## src/rtl/regfile_2r1w.sv

```systemverilog
// regfile_2r1w
//   Register file with two registered read ports and one write port. After
//   reset or a clear pulse, the block zero-fills every entry, one entry per
//   clock, before it accepts any reads or writes.
//
//   Parameters
//     DATA_WIDTH   entry width in bits
//     ADDR_WIDTH   address width; DEPTH = 2**ADDR_WIDTH
//
//   Ports
//     clock                      rising-edge clock
//     reset                      asynchronous active-low reset
//     clear                      synchronous restart of the zero-fill
//     init_done                  storage initialised, ports accepted
//     write_en / write_address / write_data    write port
//     rdN_en / rdN_address       read request, ports 0 and 1
//     rdN_data / rdN_valid       registered read result; valid is a one-cycle pulse
//
//   Build option
//     REGFILE_BYPASS_EN  defined:   a same-cycle read of the address being
//                                   written returns write_data (write-first).
//                        undefined: that read returns the old entry (read-first).

// Per-port read pipeline: one register stage for data and valid.
module regfile_rd_port #(
  parameter int DATA_WIDTH = 8,
  parameter int ADDR_WIDTH = 2,
  parameter int DEPTH      = 4
) (
  input  logic                             clock,
  input  logic                             reset,
  input  logic                             accept,
  input  logic                             en,
  input  logic [ADDR_WIDTH-1:0]            address,
  input  logic [DEPTH-1:0][DATA_WIDTH-1:0] mem,
  input  logic                             wr_fire,
  input  logic [ADDR_WIDTH-1:0]            write_address,
  input  logic [DATA_WIDTH-1:0]            write_data,
  output logic [DATA_WIDTH-1:0]            data,
  output logic                             valid
);

  logic [DATA_WIDTH-1:0] rd_value;

`ifdef REGFILE_BYPASS_EN
  // Forward the in-flight write so the read sees the new value.
  always_comb begin
    rd_value = mem[address];
    if (wr_fire && (write_address == address)) rd_value = write_data;
  end
`else
  // Read-first: the array still holds the old value at this edge.
  always_comb begin
    rd_value = mem[address];
  end

  // Write-side inputs only matter when forwarding is built in.
  logic unused_fwd;
  assign unused_fwd = ^{wr_fire, write_address, write_data};
`endif

  always_ff @(posedge clock or negedge reset) begin
    if (!reset) begin
      valid <= 1'b0;
      data  <= '0;
    end else begin
      valid <= accept && en;
      // Data holds its last value whenever no read is accepted.
      if (accept && en) data <= rd_value;
    end
  end

endmodule

module regfile_2r1w #(
  parameter int DATA_WIDTH = 8,
  parameter int ADDR_WIDTH = 2
) (
  input  logic                  clock,
  input  logic                  reset,
  input  logic                  clear,
  output logic                  init_done,
  input  logic                  write_en,
  input  logic [ADDR_WIDTH-1:0] write_address,
  input  logic [DATA_WIDTH-1:0] write_data,
  input  logic                  rd0_en,
  input  logic [ADDR_WIDTH-1:0] rd0_address,
  output logic [DATA_WIDTH-1:0] rd0_data,
  output logic                  rd0_valid,
  input  logic                  rd1_en,
  input  logic [ADDR_WIDTH-1:0] rd1_address,
  output logic [DATA_WIDTH-1:0] rd1_data,
  output logic                  rd1_valid
);

  localparam int DEPTH     = 2 ** ADDR_WIDTH;
  localparam int NUM_PORTS = 2;
  localparam logic [ADDR_WIDTH-1:0] LAST = ADDR_WIDTH'(DEPTH - 1);

  typedef enum logic {INIT, IDLE} state_t;

  state_t                           state;
  logic [ADDR_WIDTH-1:0]            cnt;
  logic [DEPTH-1:0][DATA_WIDTH-1:0] mem;

  // A clear edge overrides everything, so nothing is accepted while it is high.
  logic accept;
  logic wr_fire;
  assign accept  = (state == IDLE) && !clear;
  assign wr_fire = accept && write_en;

  // Control FSM: INIT walks cnt over every entry, then IDLE serves the ports.
  always_ff @(posedge clock or negedge reset) begin
    if (!reset) begin
      state     <= INIT;
      cnt       <= '0;
      init_done <= 1'b0;
    end else if (clear) begin
      state     <= INIT;
      cnt       <= '0;
      init_done <= 1'b0;
    end else if (state == INIT) begin
      cnt <= cnt + 1'b1;  // wraps back to 0 on the last entry
      if (cnt == LAST) begin
        state     <= IDLE;
        init_done <= 1'b1;
      end
    end
  end

  // Storage has no reset; the INIT fill is the only thing that zeroes it.
  always_ff @(posedge clock) begin
    if (!clear) begin
      if (state == INIT)  mem[cnt]           <= '0;
      else if (write_en)  mem[write_address] <= write_data;
    end
  end

  // Read ports, one instance per port.
  logic [NUM_PORTS-1:0]                 rd_en;
  logic [NUM_PORTS-1:0][ADDR_WIDTH-1:0] rd_addr;
  logic [NUM_PORTS-1:0][DATA_WIDTH-1:0] rd_dat;
  logic [NUM_PORTS-1:0]                 rd_vld;

  assign rd_en   = {rd1_en, rd0_en};
  assign rd_addr = {rd1_address, rd0_address};

  for (genvar g = 0; g < NUM_PORTS; g++) begin : g_rd
    regfile_rd_port #(
      .DATA_WIDTH (DATA_WIDTH),
      .ADDR_WIDTH (ADDR_WIDTH),
      .DEPTH      (DEPTH)
    ) u_rd (
      .clock         (clock),
      .reset         (reset),
      .accept        (accept),
      .en            (rd_en[g]),
      .address       (rd_addr[g]),
      .mem           (mem),
      .wr_fire       (wr_fire),
      .write_address (write_address),
      .write_data    (write_data),
      .data          (rd_dat[g]),
      .valid         (rd_vld[g])
    );
  end

  assign rd0_data  = rd_dat[0];
  assign rd1_data  = rd_dat[1];
  assign rd0_valid = rd_vld[0];
  assign rd1_valid = rd_vld[1];

endmodule
```

## config.mk

```make
export PLATFORM = ihp-sg13g2
export DESIGN_NAME = regfile_2r1w
export DESIGN_NICKNAME = d
export VERILOG_FILES = /design/src/rtl/regfile_2r1w.sv
export SDC_FILE = /design/constraint.sdc
export NUM_CORES = 1
export LEC_CHECK = 0
export ABC_CLOCK_PERIOD_IN_PS = 900
export CORE_UTILIZATION = 57
export CTS_BUF_LIST = sg13g2_buf_4
export CTS_CLUSTER_DIAMETER = 50
export DETAILED_ROUTE_END_ITERATION = 6
export DONT_BUFFER_PORTS = 1
export PLACE_DENSITY = 0.82
export SETUP_SLACK_MARGIN = 0.2
export SLEW_MARGIN = 40
export SYNTH_ARGS = -nofsm -noshare
export SYNTH_HDL_FRONTEND = slang
export SYNTH_SLANG_ARGS = --single-unit
```

## constraint.sdc

```tcl
create_clock -name clock -period 0.9 [get_ports clock]
set_input_delay 0.18 -clock clock [delete_from_list [all_inputs] [get_ports clock]]
set_output_delay 0.18 -clock clock [all_outputs]
set_load 0.03 [all_outputs]
```

==> summary.md, run 1 <==
| Metric | Value |
|---|---|
| Worst r2r src | `state` |
| Nature of the critical path startpoint | `register` |
| Clock sink count | `54` |
| # diodes | `0` |
| Largest net degree at the start of global routing | `23` |
| CP Class | `reg -> reg` |
| Cell variety after synth | `23` |
| Crit path arrival time | `1060 ps` |
| Worst Path Required | `around 1000 ps` |
| Cells after DPL | `245` |
| Routability cong. | `between 0.4 and 0.5` |
| Total grt overflow | `0` |
| Syn Std Cell Area | `~0.0047 sq mm` |
| Crit-path cells | `buf_1 -> inv_2 -> nor3_1 -> o21ai_1 -> buf_4 -> a21o_1` |
| DR iter-0 viols | `between 100 and 150` |
| CP endpoint kind | `register` |
| Clock skew | `just under 6 ps` |
| Slew Limit Fails | `0` |
| Register-to-register setup slack | `-30 ps` |
| WL/cell | `~28 microns` |
| Syn_area_per_cell | `~22 sq um` |
| Leakage | `about 180 nW` |
| Period Utilization, post-route | `104%` |
| Setup TNS | `-380 ps` |
| DR DRC count | `0` |
| Worst stage delay on the critical path | `about 210 ps` |
| Most common cell after layout, fill and taps aside | `dfrbpq_1` |
| CP top delay family | `buffers and inverters` |
| I/O pin total | `39` |
| CTS Buf Count | `9` |
| HP Class | `in -> reg` |
| First drt pass iteration count | `4` |
| Fraction of layout cells with a size suffix above 1 | `26.3%` |
| Max frequency | `~1.1 GHz` |
| Routed wl Metal3 | `roughly 3300 microns` |
| Peak supply drop | `between 4 and 5 mV` |
| First-pass GRT wire length | `about 12000 microns` |
| Routed length on Metal2 | `~4500 microns` |
| Vias in the first global route | `1821` |
| Final hold violations | `0` |
| CTS tree | `built` |
| Max-fanout violation count | `0` |
| Total number of yosys warnings | `1` |
| Hold path cells | `2` |
| Final setup fails | `16` |
| Num rows | `23` |
| Final WS setup | `-32.8 ps` |
| Die H | `roughly 130 microns` |
| Antenna Violating Nets Remaining | `0` |
| Worst-Skew Late Latency | `approximately 240 ps` |
| Register area share after synthesis | `56.2%` |
| Outcome | `finished with violations` |
| Metal4 wire len | `between 100 and 150 microns` |
| Critical R2R Capture | `mem[4]` |
| Worst R2R Path Depth | `6` |
| CP Buf/Inv Count | `3` |
| Min Tclk post-route | `just over 900 ps` |
| Failing checks | `negative setup slack` |
| Top cell type's share of synthesized area | `56.2%` |
| MaxCap Viol Count | `0` |
| Area growth, synth to finish | `18.6%` |
| Starting Density | `around 60%` |
| Initial antenna violation count | `0` |
| Critical-path top delay cell | `dfrbpq_2` |
| Bufs on Longest Clock Path | `2` |
| Hold_sp | `write_data[5]` |
| CP endpoint | `mem[4]` |
| Setup WS pre-CTS | `-83.9 ps` |
| Final non-filler cell total | `281` |
| H-tree depth | `3` |
| DP Wirelength | `around 6000 microns` |
| Cell count after synthesis | `between 200 and 250` |
| Vias/cell | `roughly 6` |
| Die Wd | `126 microns` |
| Commonest non-fill, non-tap cells in the layout | `34 x dfrbpq_1, 32 x tiehi, 20 x dfrbpq_2` |
| Top cells by area, synth | `dfrbpq_1 56%, mux4_1 13%, mux2_1 6.2%` |
| Power per Cell Area | `around 900 mW/mm^2` |
| PortBufs | `0` |
| CP Depth | `6` |
| Routed WL | `between 7000 and 8000 microns` |
| Worst-Margin Slew | `177 ps` |
| Die ar. | `between 0.015 and 0.02 sq mm` |
| Clk root buf | `buf_4` |
| Clock transition at path regs | `roughly 50 ps` |
| FF+latch count, synth | `54` |
| Crit Path Max Fanout | `8` |
| Rel. slew slack | `between 90% and 100%` |
| Post-synth top area cell | `dfrbpq_1` |
| Fin util | `between 70% and 80%` |
| Core Region | `0.00785 sq mm` |
| TAP cells | `0` |
| Layout Nets | `between 200 and 300` |
| Via count | `between 1500 and 2000` |
| Critical Path Source | `state` |
| RSZ-0062 raised after global routing | `true` |
| Tot GR Track Use | `7.17%` |
-- cells in the mapped netlist (all sizes together) --
cell type	n
nand4	1
nand2	19
nor3	7
nand3	8
nor2	6
a21o	16
dfrbpq	54
nor2b	4
nand3b	2
mux4	16
inv	13
a21oi	2
mux2	16
o21ai	18
buf	11
tiehi	1
xnor2	1
and2	16
-- state kept, by name, summed over array words and instances, names as in the netlist --
name             cells
mem                 32
g_rd.u_rd.data      16
cnt                  2
g_rd.u_rd.valid      2
init_done            1
state                1
-- per-stage QoR --
stage / cell area [sq um] / power, mW / hold slack, ps
2_1_floorplan: 5050 / 3.89 / 269
3_3_place_gp: 5010 / 3.91 / 240
3_5_place_dp: 5010 / 3.93 / 242
4_1_cts: 5470 / 4.87 / 3.32
5_1_grt: 5580 / 5.05 / 9.19
6_report: 5580 / 4.88 / 29.3
-- logic make-up after synthesis --
| kind of cell | after synthesis | share of synthesized area, % |
|---|---|---|
| XOR/XNOR | 1 | 0.308 |
| buffers and inverters | 24 | 4.01 |
| flip-flops | 54 | 56.2 |
| multiplexers | 32 | 19.1 |
| AO/OA/AOI/OAI | 36 | 8.17 |
| AND/OR/NAND/NOR | 63 | 12.1 |
| other | 1 | 0.154 |
-- worst register-to-register path, stage by stage, from the launching register on --
cell      delay (ps)
dfrbpq_2         210
buf_1            120
inv_2             70
nor3_1           120
o21ai_1           90
buf_4            100
a21o_1           120
-- where the power goes --
part / total (mW) / internal (mW) / switching [mW]
registers: 3.59 / 3.46 / 0.127
logic: 0.385 / 0.248 / 0.137
clock network: 0.909 / 0.393 / 0.516
-- timing repair --
action	CTS	global route
hold endpoints to repair	2	1
setup buffers	12	5
cloned	0	0
pin swaps	19	13
endpoints found under the setup margin	67	58
hold buffers	2	1
resized for setup	40	15
-- layer usage --
metal	up-vias	GRT usage, %	share of wire (%)
Metal5	-	0	0.15
Metal4	8	0	1.8
Metal3	28	10.9	42
Metal2	779	18.8	56
Metal1	907	-	-
-- area by class of cell --
cell class	count	area [sq um]
Clock inverter	7	38.1
Timing Repair Buffer	34	490
Fill cell	304	2260
Tie cell	32	232
Inverter	13	83.5
Clock buffer	9	131
Multi-Input combinational cell	132	1930
Sequential cell	54	2680
-- how the worst min path moves through the flow --
stage                            to  slack [ps]
6_report                    mem[13]          30
3_3_place_gp              init_done         240
3_5_place_dp                 cnt[1]         240
5_1_grt        g_rd[0].u_rd.data[4]           9
2_1_floorplan               mem[14]         270
4_1_cts                      cnt[0]           3
(Power assumes the default switching activity.)
==> inputs of run 2 (changes only) <==
CORE_ASPECT_RATIO = 1.1   (was unset)
SETUP_SLACK_MARGIN = 0.3   (was 0.2)
==> run 2 against run 1 <==
The flow still finishes with violations (negative setup slack). Sequential power is essentially flat. Via count fell by 4.2%. Clock power about the same. Final cell count down 1.8%. Non-clock buffer count is 5 lower. First-iteration DRC count fell by 23%. Cell area down 2.5%. Total power is 0.81% lower.
==> summary.md, run 2 (synthesized netlist as in run 1, its figures left out) <==
| Metric | Value |
|---|---|
| Worst Path Required | `1020 ps (about the same)` |
| Fraction of layout cells with a size suffix above 1 | `23.6% (-2.8 points)` |
| Worst r2r src | `state` |
| Leakage | `183 nW (-0.26%)` |
| Clk root buf | `buf_4` |
| Min Tclk post-route | `1000 ps (+68.9 ps)` |
| Slew Limit Fails | `0 (unchanged)` |
| Num rows | `24 (+4.3%)` |
| CP endpoint kind | `register` |
| Sequential share of power | `73.9% (+0.4 points)` |
| Final-layout fill cell count | `330 (+8.6%)` |
| Tot GR Track Use | `7.01% (-0.15 points)` |
| Crit Path Max Fanout | `8 (unchanged)` |
| Routed WL | `7910 microns (-0.64%)` |
| Logic gate share of total power | `7.3% (-0.6 points)` |
| Cell-internal power | `4.07 mW (-0.74%)` |
| Worst stage delay on the critical path | `220 ps (about the same)` |
| RSZ-0062 raised after global routing | `true` |
| Total grt overflow | `0 (unchanged)` |
| Hold worst-path end | `mem[14]` |
| Starting Density | `60.4% (+0.39 points)` |
| Routability cong. | `0.456 (+1.1%)` |
| Net Sw Frac | `15.9% (-0.065 points)` |
| Placed inst area | `0.00506 sq mm (+0.98%)` |
| Final WS setup | `-102 ps (-68.9 ps)` |
| Via count | `1649 (-4.2%)` |
| Die H | `130 microns (+3.5%)` |
| Max FFs per register | `32 (unchanged)` |
| PortBufs | `0 (unchanged)` |
| Final setup fails | `25 (+9)` |
| Clock sink count | `54 (unchanged)` |
| Hold path cells | `2 (unchanged)` |
| Vias/cell | `5.97 (-2.5%)` |
| Worst-Margin Slew | `177 ps (+0.114 ps)` |
| Outcome | `finished with violations` |
| Critical R2R Capture | `mem[5]` |
| DP Wirelength | `5750 microns (-2.2%)` |
| Die Wd | `122 microns (-3.4%)` |
| Top Registers | `mem (32), g_rd.u_rd.data (16)` |
| Vias in the first global route | `1718 (-5.7%)` |
| Layout Nets | `291 (-1.7%)` |
| First drt pass iteration count | `4 (unchanged)` |
| Clock skew | `9.27 ps (+3.50 ps)` |
| Cells after DPL | `248 (+1.2%)` |
| WL/cell | `28.7 microns (+1.2%)` |
| CTS tree | `built` |
| HP Class | `in -> reg` |
| Final Cell Area | `0.00544 sq mm (-2.5%)` |
| Final non-filler cell total | `276 (-1.8%)` |
| Nature of the critical path startpoint | `register` |
| Most common cell after layout, fill and taps aside | `dfrbpq_1` |
| Largest register by flop count | `mem` |
| Final hold violations | `0 (unchanged)` |
| CTS Buf Count | `9 (unchanged)` |
| Antenna Violating Nets Remaining | `0 (unchanged)` |
| Max frequency | `0.998 GHz (-6.9%)` |
| Failing checks | `negative setup slack` |
| Worst R2R Path Depth | `6 (unchanged)` |
| First-pass GRT wire length | `12100 microns (-2.9%)` |
| Crit-path cells | `buf_1 -> inv_1 -> nor3_2 -> o21ai_1 -> buf_4 -> a21o_1` |
| # diodes | `0 (unchanged)` |
| Register-to-register setup slack | `-100 ps (-70 ps)` |
| Initial antenna violation count | `0 (unchanged)` |
| MaxCap Viol Count | `0 (unchanged)` |
| H-tree depth | `3 (unchanged)` |
| Bufs on Longest Clock Path | `2 (unchanged)` |
| Largest net degree at the start of global routing | `23 (unchanged)` |
| Commonest non-fill, non-tap cells in the layout | `35 x dfrbpq_1, 32 x tiehi, 19 x dfrbpq_2` |
| Die ar. | `0.0159 sq mm (about the same)` |
| Crit path arrival time | `1120 ps (+60 ps)` |
| Clock group share of total power | `18.8% (+0.2 points)` |
| Setup WS pre-CTS | `-98.9 ps (-15.0 ps)` |
| DR DRC count | `0 (unchanged)` |
| Power per Cell Area | `890 mW/mm^2 (+1.7%)` |
| I/O pin total | `39 (unchanged)` |
| Area growth, synth to finish | `15.6%` |
| Core Region | `0.00779 sq mm (-0.65%)` |
| CP Class | `reg -> reg` |
| Period Utilization, post-route | `111% (+7.7 points)` |
| Critical-path top delay cell | `dfrbpq_2` |
| Worst-Skew Late Latency | `230 ps (about the same)` |
| Net Sw Power | `0.771 mW (-1.2%)` |
| Clock transition at path regs | `50 ps (about the same)` |
| DR iter-0 viols | `91 (-23%)` |
| Rel. slew slack | `92.9% (about the same)` |
| Peak supply drop | `4.06 mV (-5.6%)` |
| TAP cells | `0 (unchanged)` |
| Max-fanout violation count | `0 (unchanged)` |
| Hold_sp | `write_data[6]` |
## run 2: metal layers
metal / GRT usage, % / up-vias / routed length (microns)
Metal5: 0 / - / 0
Metal4: 0.339 / 0 / 227
Metal3: 10.1 / 32 / 3200
Metal2: 18.3 / 723 / 4490
Metal1: - / 894 / -
## run 2: what timing repair did
item / 4_1_cts / 5_1_grt
hold endpoints to repair: 4 / 0
pin swaps: 18 / 13
resized for setup: 27 / 9
hold buffers: 1 / 0
setup endpoints to repair: 73 / 73
setup buffers: 10 / 1
## run 2: worst max-delay path by stage
stage	start	to	slack (ps)	depth (start not counted)
after global placement	state	mem[24]	-50	4
after detailed placement	state	mem[8]	-100	5
after floorplan	clear	mem[14]	-70	6
final	state	mem[5]	-100	6
after CTS	state	mem[21]	-40	6
after global routing	state	mem[5]	-180	6
## run 2: final cells by class
class | instances | area, sq um | area share [%]
sequential | 54 | 2680 | 49.2
inverter | 13 | 78.0 | 1.43
multi-input combinational | 132 | 1910 | 35.0
timing repair buffer | 29 | 377 | 6.93
clock buffer | 9 | 131 | 2.40
tie | 32 | 232 | 4.27
clock inverter | 7 | 38.1 | 0.700
## run 2: power groups by stage
| stage | clock [mW] | sequential (mW) | combinational [mW] |
|---|---|---|---|
| global placement | 0 | 3.61 | 0.317 |
| CTS | 0.927 | 3.58 | 0.345 |
| detailed placement | 0 | 3.62 | 0.326 |
| finish | 0.910 | 3.58 | 0.353 |
| global route | 1.01 | 3.59 | 0.387 |
| floorplan | 0 | 3.59 | 0.300 |
## run 2: through the flow
step / utilization, % / TNS (ps) / power [mW] / hold slack [ps]
finish: 69.8 / -1410 / 4.84 / 31.9
global route: 69.8 / -4230 / 4.99 / 8.06
CTS: 69.3 / -431 / 4.85 / 24.9
detailed placement: 64.9 / -1270 / 3.95 / 242
global placement: 64.9 / -401 / 3.93 / 239
floorplan: - / -389 / 3.89 / 269
## run 2: worst max-delay path, delay by kind of cell, from the launching register on
kind / cells / cell delay, ps
buffers and inverters: 3 / 280
AO/OA/AOI/OAI: 2 / 230
flip-flops: 1 / 220
AND/OR/NAND/NOR: 1 / 160
==> inputs of run 3 (changes only) <==
ABC_CLOCK_PERIOD_IN_PS = 1200   (was 900)
CORE_UTILIZATION = 65   (was 57)
PLACE_DENSITY = 0.88   (was 0.82)
SYNTH_HIERARCHICAL = 1   (was unset)
clock period = 1.2 ns   (was 0.9 ns; I/O delays follow)
==> run 3 against run 2 <==
The flow now finishes without violations. Synthesized cell count decreased by 0.95%. Critical path depth unchanged. Total power decreased by 25%. Combinational power decreased by 25%. Critical path type unchanged. Worst hold slack improved by 27 ps. First-iteration DRC count increased by 79%. Final cell count decreased by 5.1%. Sequential share of layout area increased by 0.54 points. Worst setup slack improved by 290 ps. Highest routed layer unchanged. Die area decreased by 7.7%. Register-to-register slack improved by 290 ps. Flip-flop and latch count unchanged.
==> summary.md, run 3 <==
| Metric | Value |
|---|---|
| Outcome | `finished clean` |
| Clock sink count | `54 (unchanged)` |
| Crit path arrival time | `1130 ps (about the same)` |
| Design Power | `3.62 mW (-25%)` |
| DR iter-0 viols | `163 (+79%)` |
| Total number of yosys warnings | `5 (+4)` |
| Clock skew | `15.0 ps (+5.78 ps)` |
| MaxCap Viol Count | `0 (unchanged)` |
| Cts hold-fix bufs | `0 (-1)` |
| Final non-filler cell total | `262 (-5.1%)` |
| First-pass GRT wire length | `12500 microns (+3.3%)` |
| Peak supply drop | `8.36 mV (+110%)` |
| Final Cell Area | `0.00532 sq mm (-2.3%)` |
| Vias/cell | `6.95 (+16%)` |
| Area growth, synth to finish | `10.7%` |
| Clock transition at path regs | `50 ps (about the same)` |
| First drt pass iteration count | `4 (unchanged)` |
| RSZ-0062 raised after global routing | `true` |
| CTS Buf Count | `9 (unchanged)` |
| CP Class | `reg -> reg` |
| Antenna Violating Nets Remaining | `0 (unchanged)` |
| Clk root buf | `buf_4` |
| Vias in the first global route | `1767 (+2.9%)` |
| Nature of the critical path startpoint | `register` |
| Power per Cell Area | `680 mW/mm^2 (-24%)` |
| Worst r2r src | `state` |
| Tot GR Track Use | `7.68% (+0.67 points)` |
| HP Class | `in -> reg` |
| Layout Nets | `282 (-3.1%)` |
| Top Registers | `mem (32), g_rd.u_rd/data (16)` |
| H-tree depth | `3 (unchanged)` |
| CP endpoint kind | `register` |
| Rel. slew slack | `92.7% (-0.23 points)` |
| Core Region | `0.00709 sq mm (-9.0%)` |
| TAP cells | `0 (unchanged)` |
| Max-fanout violation count | `0 (unchanged)` |
| Cell count after synthesis | `209 (-0.95%)` |
| Final hold violations | `0 (unchanged)` |
| DP Wirelength | `5860 microns (+2.0%)` |
| Worst R2R Path Depth | `6 (unchanged)` |
| Max FFs per register | `32 (unchanged)` |
| Routed WL | `9050 microns (+14%)` |
| DR DRC count | `0 (unchanged)` |
| Bufs on Longest Clock Path | `2 (unchanged)` |
| Largest register by flop count | `mem` |
| Num rows | `23 (-4.2%)` |
| Die H | `125 microns (-4.0%)` |
| WL/cell | `34.5 microns (+20%)` |
| Leakage | `151 nW (-18%)` |
| Max frequency | `0.990 GHz (-0.85%)` |
| Initial antenna violation count | `0 (unchanged)` |
| Largest net degree at the start of global routing | `23 (unchanged)` |
| Hold path cells | `1 (-1)` |
| Die Wd | `117 microns (-3.9%)` |
| # diodes | `0 (unchanged)` |
| Cells after DPL | `238 (-4.0%)` |
| Die ar. | `0.0146 sq mm (-7.7%)` |
| I/O pin total | `39 (unchanged)` |
| Setup TNS | `0 ps (+1410 ps)` |
| PortBufs | `0 (unchanged)` |
| Final-layout fill cell count | `243 (-26%)` |
| CTS tree | `built` |
| Routability cong. | `0.454 (-0.39%)` |
| Period Utilization, post-route | `84.2% (-27 points)` |
| Worst-Margin Slew | `183 ps (+5.83 ps)` |
| Via count | `1820 (+10%)` |
| Commonest non-fill, non-tap cells in the layout | `53 x dfrbpq_1, 32 x tiehi, 17 x o21ai_1, 17 x mux2_1, 17 x and2_1` |
| Syn_area_per_cell | `23.0 sq um (+3.0%)` |
| Critical Path Source | `state` |
| Starting Density | `67.7% (+7.3 points)` |
| Min Tclk post-route | `1010 ps (+8.61 ps)` |
| Slew Limit Fails | `0 (unchanged)` |
| Most common cell after layout, fill and taps aside | `dfrbpq_1` |
| Total grt overflow | `0 (unchanged)` |
| Placed inst area | `0.00489 sq mm (-3.4%)` |
| Hold_sp | `clear` |
| WHS | `59.4 ps (+27.5 ps)` |
| Worst Path Required | `1320 ps (+300 ps)` |
| Syn Std Cell Area | `0.00480 sq mm (+2.0%)` |
| Final setup fails | `0 (-100%)` |
| Fraction of layout cells with a size suffix above 1 | `16.8% (-6.8 points)` |
| Worst-Skew Late Latency | `240 ps (about the same)` |
| Crit Path Max Fanout | `8 (unchanged)` |
## run 3: what timing repair did
| action | 4_1_cts | 5_1_grt |
|---|---|---|
| setup buffers | 7 | 6 |
| cloned | 0 | 0 |
| resized for setup | 18 | 13 |
| setup endpoints to repair | 46 | 46 |
| pin swaps | 3 | 11 |
## run 3: layout make-up
class | count | area, sq um | area share [%]
Inverter | 10 | 54.4 | 1.02
Multi-Input combinational cell | 132 | 1920 | 36.0
Clock inverter | 2 | 10.9 | 0.205
Sequential cell | 54 | 2650 | 49.8
Tie cell | 32 | 232 | 4.37
Clock buffer | 9 | 131 | 2.46
Timing Repair Buffer | 23 | 327 | 6.14
## run 3: per-stage QoR
stage	utilization [%]	worst slack (ps)
finish	75.0	190
global route	75.0	136
CTS	73.1	279
floorplan	-	174
detailed placement	68.9	128
global placement	68.9	166
## run 3: worst paths after layout
| path | end | slack (ps) |
|---|---|---|
| max in group asynchronous | g_rd[1].u_rd/data[0] | 1070 |
| setup / recovery | mem[3] | 190 |
| min in group asynchronous | cnt[0] | 100 |
| setup reg to reg | mem[3] | 190 |
| hold / removal | init_done | 60 |
| hold reg to reg | mem[30] | 320 |
## run 3: worst max-delay path, cell delays in order (launching register included)
cell and delay, ps:
dfrbpq_2 220, buf_2 120, inv_1 70, nor3_1 160, o21ai_1 100, buf_4 110
a21o_1 120
## run 3: power breakdown
group	internal [mW]	total, mW	switching, mW
logic	0.160	0.266	0.106
registers	2.59	2.69	0.101
clock network	0.282	0.661	0.379
total	3.03	3.62	0.586
## run 3: metal layers
layer	track usage, %	up-vias	wire, microns
Metal4	0	0	713
Metal2	20.5	859	4780
Metal1	-	867	-
Metal5	0	-	0
Metal3	11.4	94	3560
